==> config.mk <==
export PLATFORM = ihp-sg13g2
export DESIGN_NAME = iar_stack
export DESIGN_NICKNAME = d
export VERILOG_FILES = /design/src/rtl/cpu_pkg.sv /design/src/rtl/iar_stack_lifo.sv /design/src/rtl/iar_stack.sv
export SDC_FILE = /design/constraint.sdc
export NUM_CORES = 1
export LEC_CHECK = 0
export BUFFER_PORTS_ARGS = -buffer_cell sg13g2_buf_1
export CAP_MARGIN = 10
export CORE_MARGIN = 20
export CORE_UTILIZATION = 29
export CTS_BUF_LIST = sg13g2_buf_8
export CTS_CLUSTER_DIAMETER = 50
export DETAILED_ROUTE_END_ITERATION = 6
export PLACE_DENSITY = 0.5
export SETUP_SLACK_MARGIN = 0.4
export SLEW_MARGIN = 30
export SYNTH_ARGS = -nofsm -noshare
export SYNTH_HDL_FRONTEND = slang
export SYNTH_SLANG_ARGS = --single-unit
==> constraint.sdc <==
create_clock -name clk -period 3.9 [get_ports clk]
set_input_delay 0.195 -clock clk [delete_from_list [all_inputs] [get_ports clk]]
set_output_delay 0.195 -clock clk [all_outputs]
set_load 0.005 [all_outputs]
==> src/rtl/cpu_pkg.sv <==
// Shared CPU definitions for the exception/return path: default restart PC,
// saved-entry layout and the restart-PC adjustment.
package cpu_pkg;

    localparam int PC_WIDTH = 32;
    localparam logic [PC_WIDTH-1:0] RESET_PC_DEFAULT = 32'h0001_0000;

    typedef struct packed {
        logic [PC_WIDTH-1:0] pc;
        logic                s_u;
    } iar_entry_t;

    // Stores and traps restart one instruction later than other faults.
    function automatic logic [PC_WIDTH-1:0] iar_adj_f(
        input logic [PC_WIDTH-1:0] pc_8,
        input logic                trap_store
    );
        return pc_8 - (trap_store ? PC_WIDTH'(4) : PC_WIDTH'(8));
    endfunction

endpackage

==> src/rtl/iar_stack_lifo.sv <==
// Generic DEPTH x W register LIFO with push, pop and replace-top.
// Entry 0 is always the top; vacated slots are refilled with zero.
module iar_lifo #(
    parameter int W     = 33,
    parameter int DEPTH = 4,
    parameter int LW    = $clog2(DEPTH + 1)
) (
    input  logic          clk,
    input  logic          reset,
    input  logic          push,
    input  logic          pop,
    input  logic [W-1:0]  din,
    output logic [W-1:0]  top,
    output logic [LW-1:0] level,
    output logic          empty,
    output logic          full
);

    logic [W-1:0] mem [DEPTH];
    logic         do_push;
    logic         do_pop;
    logic         do_replace;

    assign empty = (level == '0);
    assign full  = (level == LW'(DEPTH));
    assign top   = mem[0];

    // Simultaneous push and pop on an empty stack degenerates to a push.
    assign do_replace = push & pop & ~empty;
    assign do_push    = push & ~full & ~do_replace;
    assign do_pop     = pop & ~push & ~empty;

    always_ff @(posedge clk or posedge reset) begin
        if (reset) begin
            level <= '0;
            for (int i = 0; i < DEPTH; i++) mem[i] <= '0;
        end else if (do_replace) begin
            mem[0] <= din;
        end else if (do_push) begin
            mem[0] <= din;
            for (int i = 1; i < DEPTH; i++) mem[i] <= mem[i-1];
            level <= level + LW'(1);
        end else if (do_pop) begin
            for (int i = 0; i < DEPTH - 1; i++) mem[i] <= mem[i+1];
            mem[DEPTH-1] <= '0;
            level <= level - LW'(1);
        end
    end

endmodule

==> src/rtl/iar_stack.sv <==
// Interrupt-address-register stack: saves restart PC and mode on each
// exception (nestable) and returns them on return-from-exception.
module iar_stack
    import cpu_pkg::*;
#(
    parameter int               WIDTH    = PC_WIDTH,
    parameter int               DEPTH    = 4,
    parameter logic [WIDTH-1:0] RESET_PC = WIDTH'(RESET_PC_DEFAULT)
) (
    input  logic                         clk,
    input  logic                         reset,
    input  logic                         exception,
    input  logic                         rfe,
    input  logic                         memwrite,
    input  logic                         oint_ex,
    input  logic                         trap,
    input  logic [WIDTH-1:0]             pc_8_in,
    input  logic                         s_u_in,
    output logic [WIDTH-1:0]             pc_out,
    output logic                         s_u_out,
    output logic [$clog2(DEPTH+1)-1:0]   level,
    output logic                         empty,
    output logic                         full,
    output logic                         overflow,
    output logic                         underflow
);

    logic             trap_store;
    logic [WIDTH-1:0] saved_pc;
    logic [WIDTH:0]   top;

    assign trap_store = (memwrite & oint_ex) | trap;

    generate
        if (WIDTH == PC_WIDTH) begin : g_pkg_adj
            assign saved_pc = iar_adj_f(pc_8_in, trap_store);
        end else begin : g_local_adj
            assign saved_pc = pc_8_in - (trap_store ? WIDTH'(4) : WIDTH'(8));
        end
    endgenerate

    iar_lifo #(
        .W     (WIDTH + 1),
        .DEPTH (DEPTH)
    ) u_lifo (
        .clk   (clk),
        .reset (reset),
        .push  (exception),
        .pop   (rfe),
        .din   ({saved_pc, s_u_in}),
        .top   (top),
        .level (level),
        .empty (empty),
        .full  (full)
    );

    // Empty slots hold zero, so only the PC needs the reset default.
    assign pc_out  = empty ? RESET_PC : top[WIDTH:1];
    assign s_u_out = top[0];

    always_ff @(posedge clk or posedge reset) begin
        if (reset) begin
            overflow  <= 1'b0;
            underflow <= 1'b0;
        end else begin
            if (exception & ~rfe & full)
                overflow <= 1'b1;
            if (rfe & ~exception & empty)
                underflow <= 1'b1;
        end
    end

endmodule

# ---- Word level (Yosys, flattened, before mapping)
# Index checks and enable logic that the tools add are counted.
dict set report totals {
  inputBits 40
  ff_bits 137
  output_inout_bits 40
  elab_cells 38
}
dict set report op_classes {
  reduce_logical 4
  n_eq_ne 1
  n_addsub 3
  n_bitwise 16
  mux 7
}
# operator count
set op_table {}
lappend op_table {{132-bit 2-to-1 mux} 2}
lappend op_table {{33-bit 2-to-1 mux} 1}
lappend op_table {{32-bit 2-to-1 mux} 1}
lappend op_table {{32-bit by 4-bit subtractor with 32-bit output} 1}
lappend op_table {{1-bit AND} 10}
lappend op_table {{3-bit 2-to-1 mux} 2}
lappend op_table {{1-bit inverter} 5}
lappend op_table {{4-bit 2-to-1 mux} 1}
lappend op_table {{3-bit by 1-bit adder with 3-bit output (second input constant)} 1}
lappend op_table {{3-bit equality test (second input constant)} 1}
lappend op_table {{3-bit zero test} 1}
lappend op_table {{3-bit nonzero test} 1}
lappend op_table {{3-bit by 1-bit subtractor with 3-bit output (second input constant)} 1}
lappend op_table {{2-bit AND reduction} 1}
lappend op_table {{2-bit nonzero test} 1}
lappend op_table {{1-bit bitwise OR} 1}

# ---- Logic depth before layout (Yosys ltp)
# Gate-level depths: netlist of the first run.
dict set report depth {
  depth_word 7
  ltp_mapped 11
  mapped_depth_nobuf 5
}

# ---- Cells and area by module
# Synthesis of the first run repeated with hierarchy kept, for this count alone.
dict set report hier_totals {
  hier_cells 651
  area_unflattened_um2 13651.5
}
# mod area_each_um2 cells_each instances
set modules_own_cells {}
lappend modules_own_cells {iar_lifo 12249.0 528 1}
lappend modules_own_cells {iar_stack 1402.5 123 1}

# ---- Worst setup path after synthesis of the first run
# OpenSTA, ideal clock, no wires.
dict set report synth_path {
  path_kind {input to register}
  startpoint {input port pc_8_in[3]}
  endpoint {register u_lifo.mem (netlist bit u_lifo.top[26])}
  t_arrival_ps 1039
  t_required_ps 3762
  cell_stages 7
  setup_slack_ps 2723
  path_buffers 2
  path_cell_list {or4_1 > a21o_1 > buf_4 > nor3_2 > buf_8 > nand2_2 > a221oi_1}
}
dict set report synth_via {
  elab_chain_cells 3
}
# item line_no
set synth_rtl {}
lappend synth_rtl {{start: declaration} iar_stack.sv:17} ;# input logic [WIDTH-1:0] pc_8_in,
lappend synth_rtl {{32-bit by 4-bit subtractor with 32-bit output (*)} cpu_pkg.sv:18} ;# return pc_8 - (trap_store ? PC_WIDTH'(4) : PC_WIDTH'(8));
lappend synth_rtl {{132-bit 2-to-1 mux} iar_stack_lifo.sv:39} ;# end else if (do_push) begin
lappend synth_rtl {{33-bit 2-to-1 mux (*)} iar_stack_lifo.sv:37} ;# end else if (do_replace) begin
lappend synth_rtl {{end: declaration} iar_stack_lifo.sv:19} ;# logic [W-1:0] mem [DEPTH];
# Every way passes the cells marked *; elsewhere a longest branch is shown, timed or not.
# A chain may end at the register's enable or synchronous reset.

# ---- Worst setup path in the final report of the first run
dict set report layout_path {
  startpoint {register u_lifo.level[2]}
  endpoint {register u_lifo.mem[82] (netlist name)}
}
dict set report layout_via {
  elab_chain_cells 7
  elab_cells_between_ends 12
}
# item line_no
set layout_rtl {}
lappend layout_rtl {{start: declaration} iar_stack_lifo.sv:14} ;# output logic [LW-1:0] level,
lappend layout_rtl {{start signal: assignment} iar_stack_lifo.sv:42} ;# level <= level + LW'(1);
lappend layout_rtl {{start signal: assignment} iar_stack_lifo.sv:46} ;# level <= level - LW'(1);
lappend layout_rtl {{3-bit zero test} iar_stack_lifo.sv:24} ;# assign empty = (level == '0);
lappend layout_rtl {{1-bit inverter} {iar_stack_lifo.sv:29, iar_stack_lifo.sv:31}}
lappend layout_rtl {{1-bit AND} iar_stack_lifo.sv:29} ;# assign do_replace = push & pop & ~empty;
lappend layout_rtl {{1-bit inverter (no line)} --}
lappend layout_rtl {{1-bit AND} iar_stack_lifo.sv:30} ;# assign do_push = push & ~full & ~do_replace;
lappend layout_rtl {{2-bit nonzero test (no line)} --}
lappend layout_rtl {{2-bit AND reduction (no line)} --}
# Several ways; a longest one is shown, not always the timed one.

==> results.py, run 1 <==
metrics = {
    "run_status": {
        "status": "finished, violations left",
        "violations": "fanout limit",
    },
    "cts": {
        "clkSlewWorstSetupHoldPaths_ns": 0.02,
        "htree_num_levels": 5,
        "cts_buffer_depth": 3,
        "post-cts-setup-buffers": 0,
        "numCtsBuffers": 49,
        "clock-sinks": 137,
        "clk_latency_ns": 0.30,
        "cts_root_buf": "buf_8",
        "cts_tree": "done",
        "postCtsResizedCells": 0,
        "ctsHoldBuffers": 0,
    },
    "floorplanning": {
        "fp.dieH_um": 248,
        "die_w_um": 248,
        "n_tap_cell": 0,
        "rows": 54,
        "core_area_mm2": 0.0424,
        "die-area_mm2": 0.0617,
        "io_pins": 80,
        "initial_utilization_pct": 29.7,
    },
    "synth": {
        "synthMuxAreaShare_pct": 4.61,
        "ys_types": 32,
        "synth_compound_area_share_pct": 13.0,
        "synth_xor_area_share_pct": 1.96,
        "syn-num-nets": 789,
        "postSynthCellCount": 749,
        "avgSynthCellArea_um2": 16.8,
        "ys_seq_area_share_pct": 53.3,
        "ys_ff_latch": 137,
        "synth_ff_type": "dfrbpq_1",
        "yosys_warnings": 1,
        "synth_simple_gate_area_share_pct": 21.6,
        "syn-cell-area_mm2": 0.0126,
        "synth_comb_area_leader": "simple AND/OR/NAND/NOR gates",
    },
    "finish": {
        "final_cell_mix": "nand2_1 (223), buf_1 (171), dfrbpq_1 (137)",
        "final_nets": 952,
        "final_common_cell": "nand2_1",
        "drive_gt1_share_pct": 6.53,
        "syn_to_final_growth_pct": 14.3,
        "antenna_cells": 0,
        "fin_util_pct": 33.9,
    },
    "critical_path": {
        "crit_required_ns": 4.09,
        "cp_top_family": "buffers and inverters",
        "path_common_cell": "buf_1",
        "crit_path_start_kind": "flip-flop",
        "setup.worst_path.end_class": "flip-flop",
        "cp_cell_sequence": "nor3_2, buf_1, nor3_2, a21oi_2, buf_1, buf_1, buf_1, buf_1, nand2_1, nand2_1",
        "cp_max_fo": 8,
        "cpMaxStageDelayCell": "nor3_2",
        "reg2reg_slack_ns": 1.92,
        "criticalPathCategory": "reg2reg",
        "arrival_ns": 2.16,
        "cp.buffers_inverters": 5,
        "critPathMaxStageDelay_ns": 0.27,
    },
    "drt": {
        "routed_wl_um": 26300,
        "vias": 5686,
        "routed_via_density": 6.19,
        "dr.pass1.iters": 4,
        "ant_nets": 0,
        "drcViolationCount": 0,
        "drt_iter0_markers": 280,
        "wire_per_inst_um": 28.7,
    },
    "global_routing": {
        "grt_pass1_vias": 6001,
        "antenna_found_initial": 0,
        "gr-total-overflow": 0,
        "grt_max_degree": 17,
        "grt_pass1_wl_um": 41000,
        "grtUsageTotal_pct": 5.74,
    },
    "sta": {
        "worst_clock_skew_ns": 0.00542,
        "rsz0062_at_grt": "false",
        "fanout_violations": 1,
        "min_period_over_period_pct": 50.7,
        "setup_viol": 0,
        "hold_violations": 0,
        "tightest_slew_ns": 0.356,
        "finalCriticalPeriod_ns": 1.98,
        "max_slew_margin_pct": 85.8,
        "maxSlewViolCount": 0,
        "fmax_mhz": 506,
        "setup_tns_ns": 0,
    },
    "placed_design": {
        "gp_congestion": 0.488,
        "hpwl_um": 20300,
        "io_buffers": 79,
    },
    "power": {
        "p_leak_uw": 1.82,
        "ir_worst_vdd_mv": 15.0,
        "power_density_mw_per_mm2": 369,
    },
    "job": {
        "drv_cap": 0,
    },
    "min_path": {
        "min_path_type": "in2reg",
    },
}
-- cells in the mapped netlist (all sizes together), types with 6 or more instances --
master  count  share of area (%)
nand2     225                 13
dfrbpq    137                 53
a22oi      69                5.9
o21ai      66                4.8
buf        60                5.2
nor2b      36                2.6
mux2       32                4.6
a21oi      20                1.5
nor2       16               0.92
nor3       16                1.4
xnor2      12                1.4
inv         8               0.35
and2        7               0.50
a21o        6               0.61
nor4        6               0.61
or2         6               0.43
or4         6               0.69
-- stage by stage --
stage	hold WS, ns	std cells	cell area (um^2)	worst slack, ns	power, uW
6_report	0.0851	919	14400	1.92	5310
2_1_floorplan	0.267	749	12600	1.16	3610
5_1_grt	0.0594	919	14400	1.73	5610
4_1_cts	0.0608	919	14400	1.91	5360
3_3_place_gp	0.284	861	13200	1.98	3960
3_5_place_dp	0.279	861	13200	1.92	3960
-- sequential cells by signal, summed over array words and instances (netlist names) --
signal        flops
overflow          1
u_lifo.level      3
u_lifo.mem       99
u_lifo.top       33
underflow         1
-- layout make-up --
cell class | count | area, um^2
clock buffer | 49 | 1160
clock inverter | 9 | 49.0
fill | 2791 | 28000
inverter | 8 | 43.5
multi-input combinational | 544 | 5180
sequential | 137 | 6710
timing repair buffer | 172 | 1250
-- kinds of logic (layout without fill, tap and decap cells) --
group           Yosys count  in the layout
xor+xnor                 17             17
flops                   137            137
buf+inv                  68            238
simple gates            333            333
mux                      32             32
compound gates          162            162
-- worst paths after layout --
path / start / end / cells after the start
max: u_lifo.level[2] / u_lifo.mem[82] / 10
min: pc_8_in[1] / u_lifo.top[2] / 2
max reg2reg: u_lifo.level[2] / u_lifo.mem[82] / 10
min reg2reg: overflow / overflow / 2
max in group asynchronous: reset / u_lifo.top[23] / 7
min in group asynchronous: reset / u_lifo.top[14] / 2
-- layer usage --
metal	wire, um	track usage [%]
Metal4	335	0
Metal5	0	0
Metal3	11700	9.22
Metal2	14300	14.3
-- where the power goes --
| part | total (uW) | internal [uW] | switching (uW) |
|---|---|---|---|
| sequential | 2910 | 2660 | 250 |
| combinational | 1020 | 449 | 567 |
| clock | 1390 | 924 | 462 |
| total | 5310 | 4030 | 1280 |
No activity file was read; power rests on OpenSTA's default activity.
==> run 2: changes to the inputs <==
--- a/config.mk
+++ b/config.mk
@@ -12,7 +12,7 @@
 export CTS_BUF_LIST = sg13g2_buf_8
 export CTS_CLUSTER_DIAMETER = 50
 export DETAILED_ROUTE_END_ITERATION = 6
-export PLACE_DENSITY = 0.5
+export PLACE_DENSITY = 0.51
 export SETUP_SLACK_MARGIN = 0.4
 export SLEW_MARGIN = 30
 export SYNTH_ARGS = -nofsm -noshare
==> constraint.sdc (replaced) <==
create_clock -name clk -period 1.78 [get_ports clk]
set_input_delay 0.089 -clock clk [delete_from_list [all_inputs] [get_ports clk]]
set_output_delay 0.089 -clock clk [all_outputs]
set_load 0.005 [all_outputs]
==> results.py, run 2 (synthesis results as in run 1) <==
metrics = {
    "run_status": {
        "status": "finished, violations left",
        "violations": "fanout limit",
    },
    "critical_path": {
        "cp_max_fo": 8,
        "r2r_cells": 5,
        "criticalPathCategory": "reg2reg",
        "crit_required_ns": 1.97,
        "rr_endpoint": "u_lifo.top[0]",
        "reg2reg_slack_ns": 0.47,
        "crit_path_start_kind": "flip-flop",
        "setup.worst_path.end_class": "flip-flop",
        "reg2reg_from": "u_lifo.level[2]",
        "arrival_ns": 1.49,
    },
    "global_routing": {
        "grt_pass1_vias": 5987,
        "grt_max_degree": 17,
        "grtUsageTotal_pct": 5.74,
        "gr-total-overflow": 0,
        "antenna_found_initial": 0,
        "grt_pass1_wl_um": 40900,
    },
    "drt": {
        "ant_nets": 0,
        "routed_wl_um": 26600,
        "drcViolationCount": 0,
        "drt_iter0_markers": 225,
        "metal2Wirelength_um": 13900,
        "dr.pass1.iters": 5,
        "wire_per_inst_um": 28.1,
        "routed-wl-metal4_um": 375,
        "metal3_length_um": 12300,
        "routed_via_density": 6.05,
        "vias": 5737,
    },
    "sta": {
        "finalCriticalPeriod_ns": 1.31,
        "maxSlewViolCount": 0,
        "max_slew_margin_pct": 86.8,
        "setup_viol": 0,
        "worst_clock_skew_ns": 0.00586,
        "fanout_violations": 1,
        "hold_violations": 0,
        "holdWs_ns": 0.0162,
        "fmax_mhz": 765,
        "setup_tns_ns": 0,
        "tightest_slew_ns": 0.330,
        "rsz0062_at_grt": "false",
        "min_period_over_period_pct": 73.5,
    },
    "min_path": {
        "min_path_type": "in2reg",
        "holdCritStartpoint": "pc_8_in[29]",
        "min_path_cells": 3,
        "hold_path_end": "u_lifo.top[30]",
    },
    "cts": {
        "htree_num_levels": 5,
        "clk_latency_ns": 0.31,
        "cts_root_buf": "buf_8",
        "cts_buffer_depth": 3,
        "cts_tree": "done",
        "numCtsBuffers": 49,
        "clock-sinks": 137,
        "clkSlewWorstSetupHoldPaths_ns": 0.03,
    },
    "floorplanning": {
        "io_pins": 80,
        "n_tap_cell": 0,
        "initial_utilization_pct": 29.7,
        "die-area_mm2": 0.0617,
        "die_w_um": 248,
        "rows": 54,
        "core_area_mm2": 0.0424,
        "fp.dieH_um": 248,
    },
    "placed_design": {
        "gp_congestion": 0.492,
        "hpwl_um": 20300,
        "io_buffers": 79,
    },
    "finish": {
        "largest_register_ffs": 99,
        "nFillCells": 2756,
        "final_cell_mix": "nand2_1 (222), buf_1 (158), dfrbpq_1 (135)",
        "largest_register": "u_lifo.mem",
        "final_common_cell": "nand2_1",
        "antenna_cells": 0,
        "final_nets": 981,
        "drive_gt1_share_pct": 10.5,
        "syn_to_final_growth_pct": 18.2,
    },
    "job": {
        "drv_cap": 0,
    },
    "power": {
        "p_leak_uw": 1.80,
        "power_density_mw_per_mm2": 798,
        "ir_worst_vdd_mv": 7.65,
    },
}
## run 2: changes by cell type in the layout (fill, tap and decap cells not counted)
| cell | delta |
|---|---|
| buf_8 | +7 |
| dfrbpq_1 | -2 |
| buf_4 | +7 |
| buf_1 | -13 |
| dfrbpq_2 | +2 |
| inv_1 | -1 |
| and2_2 | +1 |
| and2_1 | -1 |
| nand2_1 | -1 |
| nand2_2 | +1 |
| inv_4 | +1 |
| buf_2 | +21 |
| dlygate4sd3_1 | +7 |
## run 2: layout make-up
cell class | instances | area, um^2 | share of cell area (%)
multi-input cells | 544 | 5190 | 34.8
flip-flops and latches | 137 | 6720 | 45.1
inverters | 8 | 49.0 | 0.329
clock buffers | 49 | 1160 | 7.77
repair buffers | 201 | 1730 | 11.6
clock inverters | 9 | 49.0 | 0.329
## run 2: where the power goes
part | switching (uW) | total (uW) | internal (uW)
Sequential | 551 | 6370 | 5820
Clock | 1020 | 3050 | 2030
Combinational | 1280 | 2460 | 1180
Total | 2850 | 11900 | 9030
## run 2: stage by stage
step	instances	setup WS, ns	cell area [um^2]	power [uW]	utilization (%)
6_report	948	0.473	14900	11900	35.1
5_1_grt	948	0.387	14900	12500	35.1
4_1_cts	939	0.379	14700	11900	34.7
3_5_place_dp	875	0.328	13400	8740	31.5
3_3_place_gp	875	0.361	13400	8730	31.5
2_1_floorplan	749	0.624	12600	7890	-
## run 2: worst max-delay path by stage
stage | cells past startpoint | to | slack, ns | start
final | 5 | u_lifo.top[0] | 0.47 | u_lifo.level[2]
after CTS | 7 | pc_out[16] | 0.38 | u_lifo.level[2]
after detailed placement | 7 | u_lifo.top[31] | 0.33 | pc_8_in[3]
after global placement | 7 | u_lifo.top[31] | 0.36 | pc_8_in[3]
after floorplan | 11 | u_lifo.mem[0] | 0.62 | u_lifo.level[2]
after global routing | 7 | u_lifo.mem[40] | 0.39 | u_lifo.level[0]
## run 2: per-layer routing
metal	GRT usage, %	vias to the layer above	part of all wire [%]
Metal2	13.9	2615	52
Metal4	0	0	1.4
Metal3	9.53	61	46
Metal1	-	3061	-
Metal5	0	-	0
## run 2: repair_timing
action | 4_1_cts | 5_1_grt
endpoints found under the setup margin | 95 | 107
pin swaps | 1 | 4
setup buffers | 0 | 8
hold endpoints to repair | 6 | 1
hold buffers | 6 | 1
resized for setup | 13 | 16
## run 2: worst max-delay path: stages (launching register included)
cell and delay, ns:
dfrbpq_2 0.21, nor3_2 0.14, nand2b_1 0.18, buf_1 0.31, mux2_1 0.24, mux2_1 0.11
==> run 3: changes to the inputs <==
==> constraint.sdc (replaced) <==
create_clock -name clk -period 1.15 [get_ports clk]
set_input_delay 0.0575 -clock clk [delete_from_list [all_inputs] [get_ports clk]]
set_output_delay 0.0575 -clock clk [all_outputs]
set_load 0.005 [all_outputs]
==> results.py, run 3 (synthesis results as in run 1) <==
metrics = {
    "floorplanning": {
        "die-area_mm2": 0.0617,
        "fp.dieH_um": 248,
        "io_pins": 80,
        "die_w_um": 248,
        "core_area_mm2": 0.0424,
        "rows": 54,
        "n_tap_cell": 0,
        "initial_utilization_pct": 29.7,
    },
    "global_routing": {
        "grtUsageTotal_pct": 6.12,
        "grt_max_degree": 17,
        "grt_pass1_wl_um": 44400,
        "antenna_found_initial": 0,
        "gr-total-overflow": 0,
        "grt_pass1_vias": 6570,
    },
    "finish": {
        "final_common_cell": "buf_1",
        "syn_to_final_growth_pct": 44.4,
        "nFillCells": 2544,
        "largest_register_ffs": 99,
        "fin_util_pct": 42.9,
        "drive_gt1_share_pct": 33.5,
        "final_cell_mix": "buf_1 (143), dfrbpq_1 (134), nand2_2 (127)",
        "final_nets": 1071,
        "largest_register": "u_lifo.mem",
        "antenna_cells": 0,
    },
    "cts": {
        "clk_latency_ns": 0.31,
        "clock-sinks": 137,
        "clkSlewWorstSetupHoldPaths_ns": 0.02,
        "cts_root_buf": "buf_8",
        "htree_num_levels": 5,
        "cts_tree": "done",
        "numCtsBuffers": 49,
        "cts_buffer_depth": 3,
    },
    "sta": {
        "fanout_violations": 1,
        "max_slew_margin_pct": 90.9,
        "tightest_slew_ns": 0.227,
        "fmax_mhz": 865,
        "min_period_over_period_pct": 101,
        "setup_viol": 5,
        "worst_clock_skew_ns": 0.00755,
        "maxSlewViolCount": 0,
        "finalCriticalPeriod_ns": 1.16,
        "holdWs_ns": 0.0262,
        "setup_slack_ns": -0.00590,
        "rsz0062_at_grt": "true",
        "hold_violations": 0,
    },
    "drt": {
        "vias": 6085,
        "routed_via_density": 5.86,
        "wire_per_inst_um": 27.0,
        "routed-wl-metal4_um": 366,
        "metal2Wirelength_um": 15400,
        "dr.pass1.iters": 5,
        "ant_nets": 0,
        "metal3_length_um": 12300,
        "drcViolationCount": 0,
        "dr.max_layer_used": "Metal4",
        "routed_wl_um": 28100,
        "drt_iter0_markers": 261,
    },
    "critical_path": {
        "setup.worst_path.end_class": "primary output",
        "cpMaxStageDelayCell": "dfrbpq_2",
        "rr_endpoint": "u_lifo.top[26]",
        "criticalPathCategory": "reg2out",
        "crit_required_ns": 1.09,
        "crit_path_start_kind": "flip-flop",
        "reg2reg_slack_ns": 0.01,
        "cp_cell_sequence": "nor3_2, buf_2, buf_8, buf_16, buf_16, nor2b_1, buf_2",
        "cp_top_family": "buffers and inverters",
        "arrival_ns": 1.10,
        "r2r_cells": 9,
        "cp.buffers_inverters": 5,
        "reg2reg_from": "u_lifo.level[0]",
        "critPathMaxStageDelay_ns": 0.18,
        "cp_max_fo": 8,
    },
    "run_status": {
        "violations": "fanout limit, setup timing",
        "status": "finished, violations left",
    },
    "power": {
        "power_density_mw_per_mm2": 1160,
        "p_leak_uw": 1.68,
        "ir_worst_vdd_mv": 15.5,
    },
    "placed_design": {
        "gp_congestion": 0.488,
        "dpl_worst_slack_ns": -0.133,
        "io_buffers": 79,
        "hpwl_um": 20300,
    },
    "job": {
        "drv_cap": 0,
    },
    "min_path": {
        "min_path_type": "in2async",
    },
}
[run 3: changes by cell type in the layout (fill, tap and decap cells not counted), moves of 7 or more]
cell	before	now
buf_1	158	143
nand2_1	222	98
nor2_2	0	7
a21oi_1	18	11
nor2_1	16	9
buf_8	56	107
nand2_2	3	127
buf_2	22	44
buf_16	0	32
a21oi_2	2	9
[run 3: cell type report]
| cell class | count | area [um^2] | area share (%) |
|---|---|---|---|
| sequential | 137 | 6720 | 36.9 |
| multi-input combinational | 544 | 5720 | 31.5 |
| timing repair buffer | 291 | 4480 | 24.6 |
| clock buffer | 49 | 1160 | 6.36 |
| inverter | 8 | 58.1 | 0.319 |
| clock inverter | 10 | 54.4 | 0.299 |
[run 3: worst max-delay path by stage]
stage / start / to / slack, ns / depth (start not counted)
floorplan: u_lifo.level[1] / u_lifo.mem[0] / 0.001 / 11
global placement: u_lifo.level[0] / u_lifo.mem[25] / -0.1 / 7
detailed placement: u_lifo.level[0] / u_lifo.mem[31] / -0.13 / 7
CTS: u_lifo.level[1] / pc_out[11] / -0.03 / 7
global route: u_lifo.level[2] / pc_out[7] / -0.10 / 7
finish: u_lifo.level[0] / pc_out[11] / -0.006 / 7
[run 3: metal layers]
layer | vias up | track usage (%)
Metal1 | 3251 | -
Metal4 | 0 | 0
Metal3 | 69 | 9.81
Metal2 | 2765 | 15.3
Metal5 | - | 0
[run 3: report_power, final]
group,total (uW),internal (uW),switching (uW)
logic,6280,3760,2520
registers,10000,9020,991
clock network,4740,3140,1600
total,21000,15900,5110
[run 3: through the flow]
step	TNS, ns	power, uW	std cells	instance area (um^2)
finish	-0.0189	21000	1039	18200
global route	-4.48	22000	1039	18200
CTS	-0.338	20800	1033	17800
detailed placement	-8.84	14100	929	14500
global placement	-3.95	14100	929	14500
floorplan	0	12300	749	12700
[run 3: worst reg2reg max path, delay by kind of cell (launching register included)]
family / cells / stage delay (ns)
buf+inv: 4 / 0.38
simple gates: 4 / 0.36
flops: 1 / 0.18
compound gates: 1 / 0.07
[run 3: repair_timing]
action / CTS / global route
pin swaps: 42 / 32
endpoints found under the hold margin: 9 / 0
gates resized for setup: 239 / 53
hold buffers: 9 / 0
setup buffers: 36 / 6
setup endpoints to repair: 174 / 174
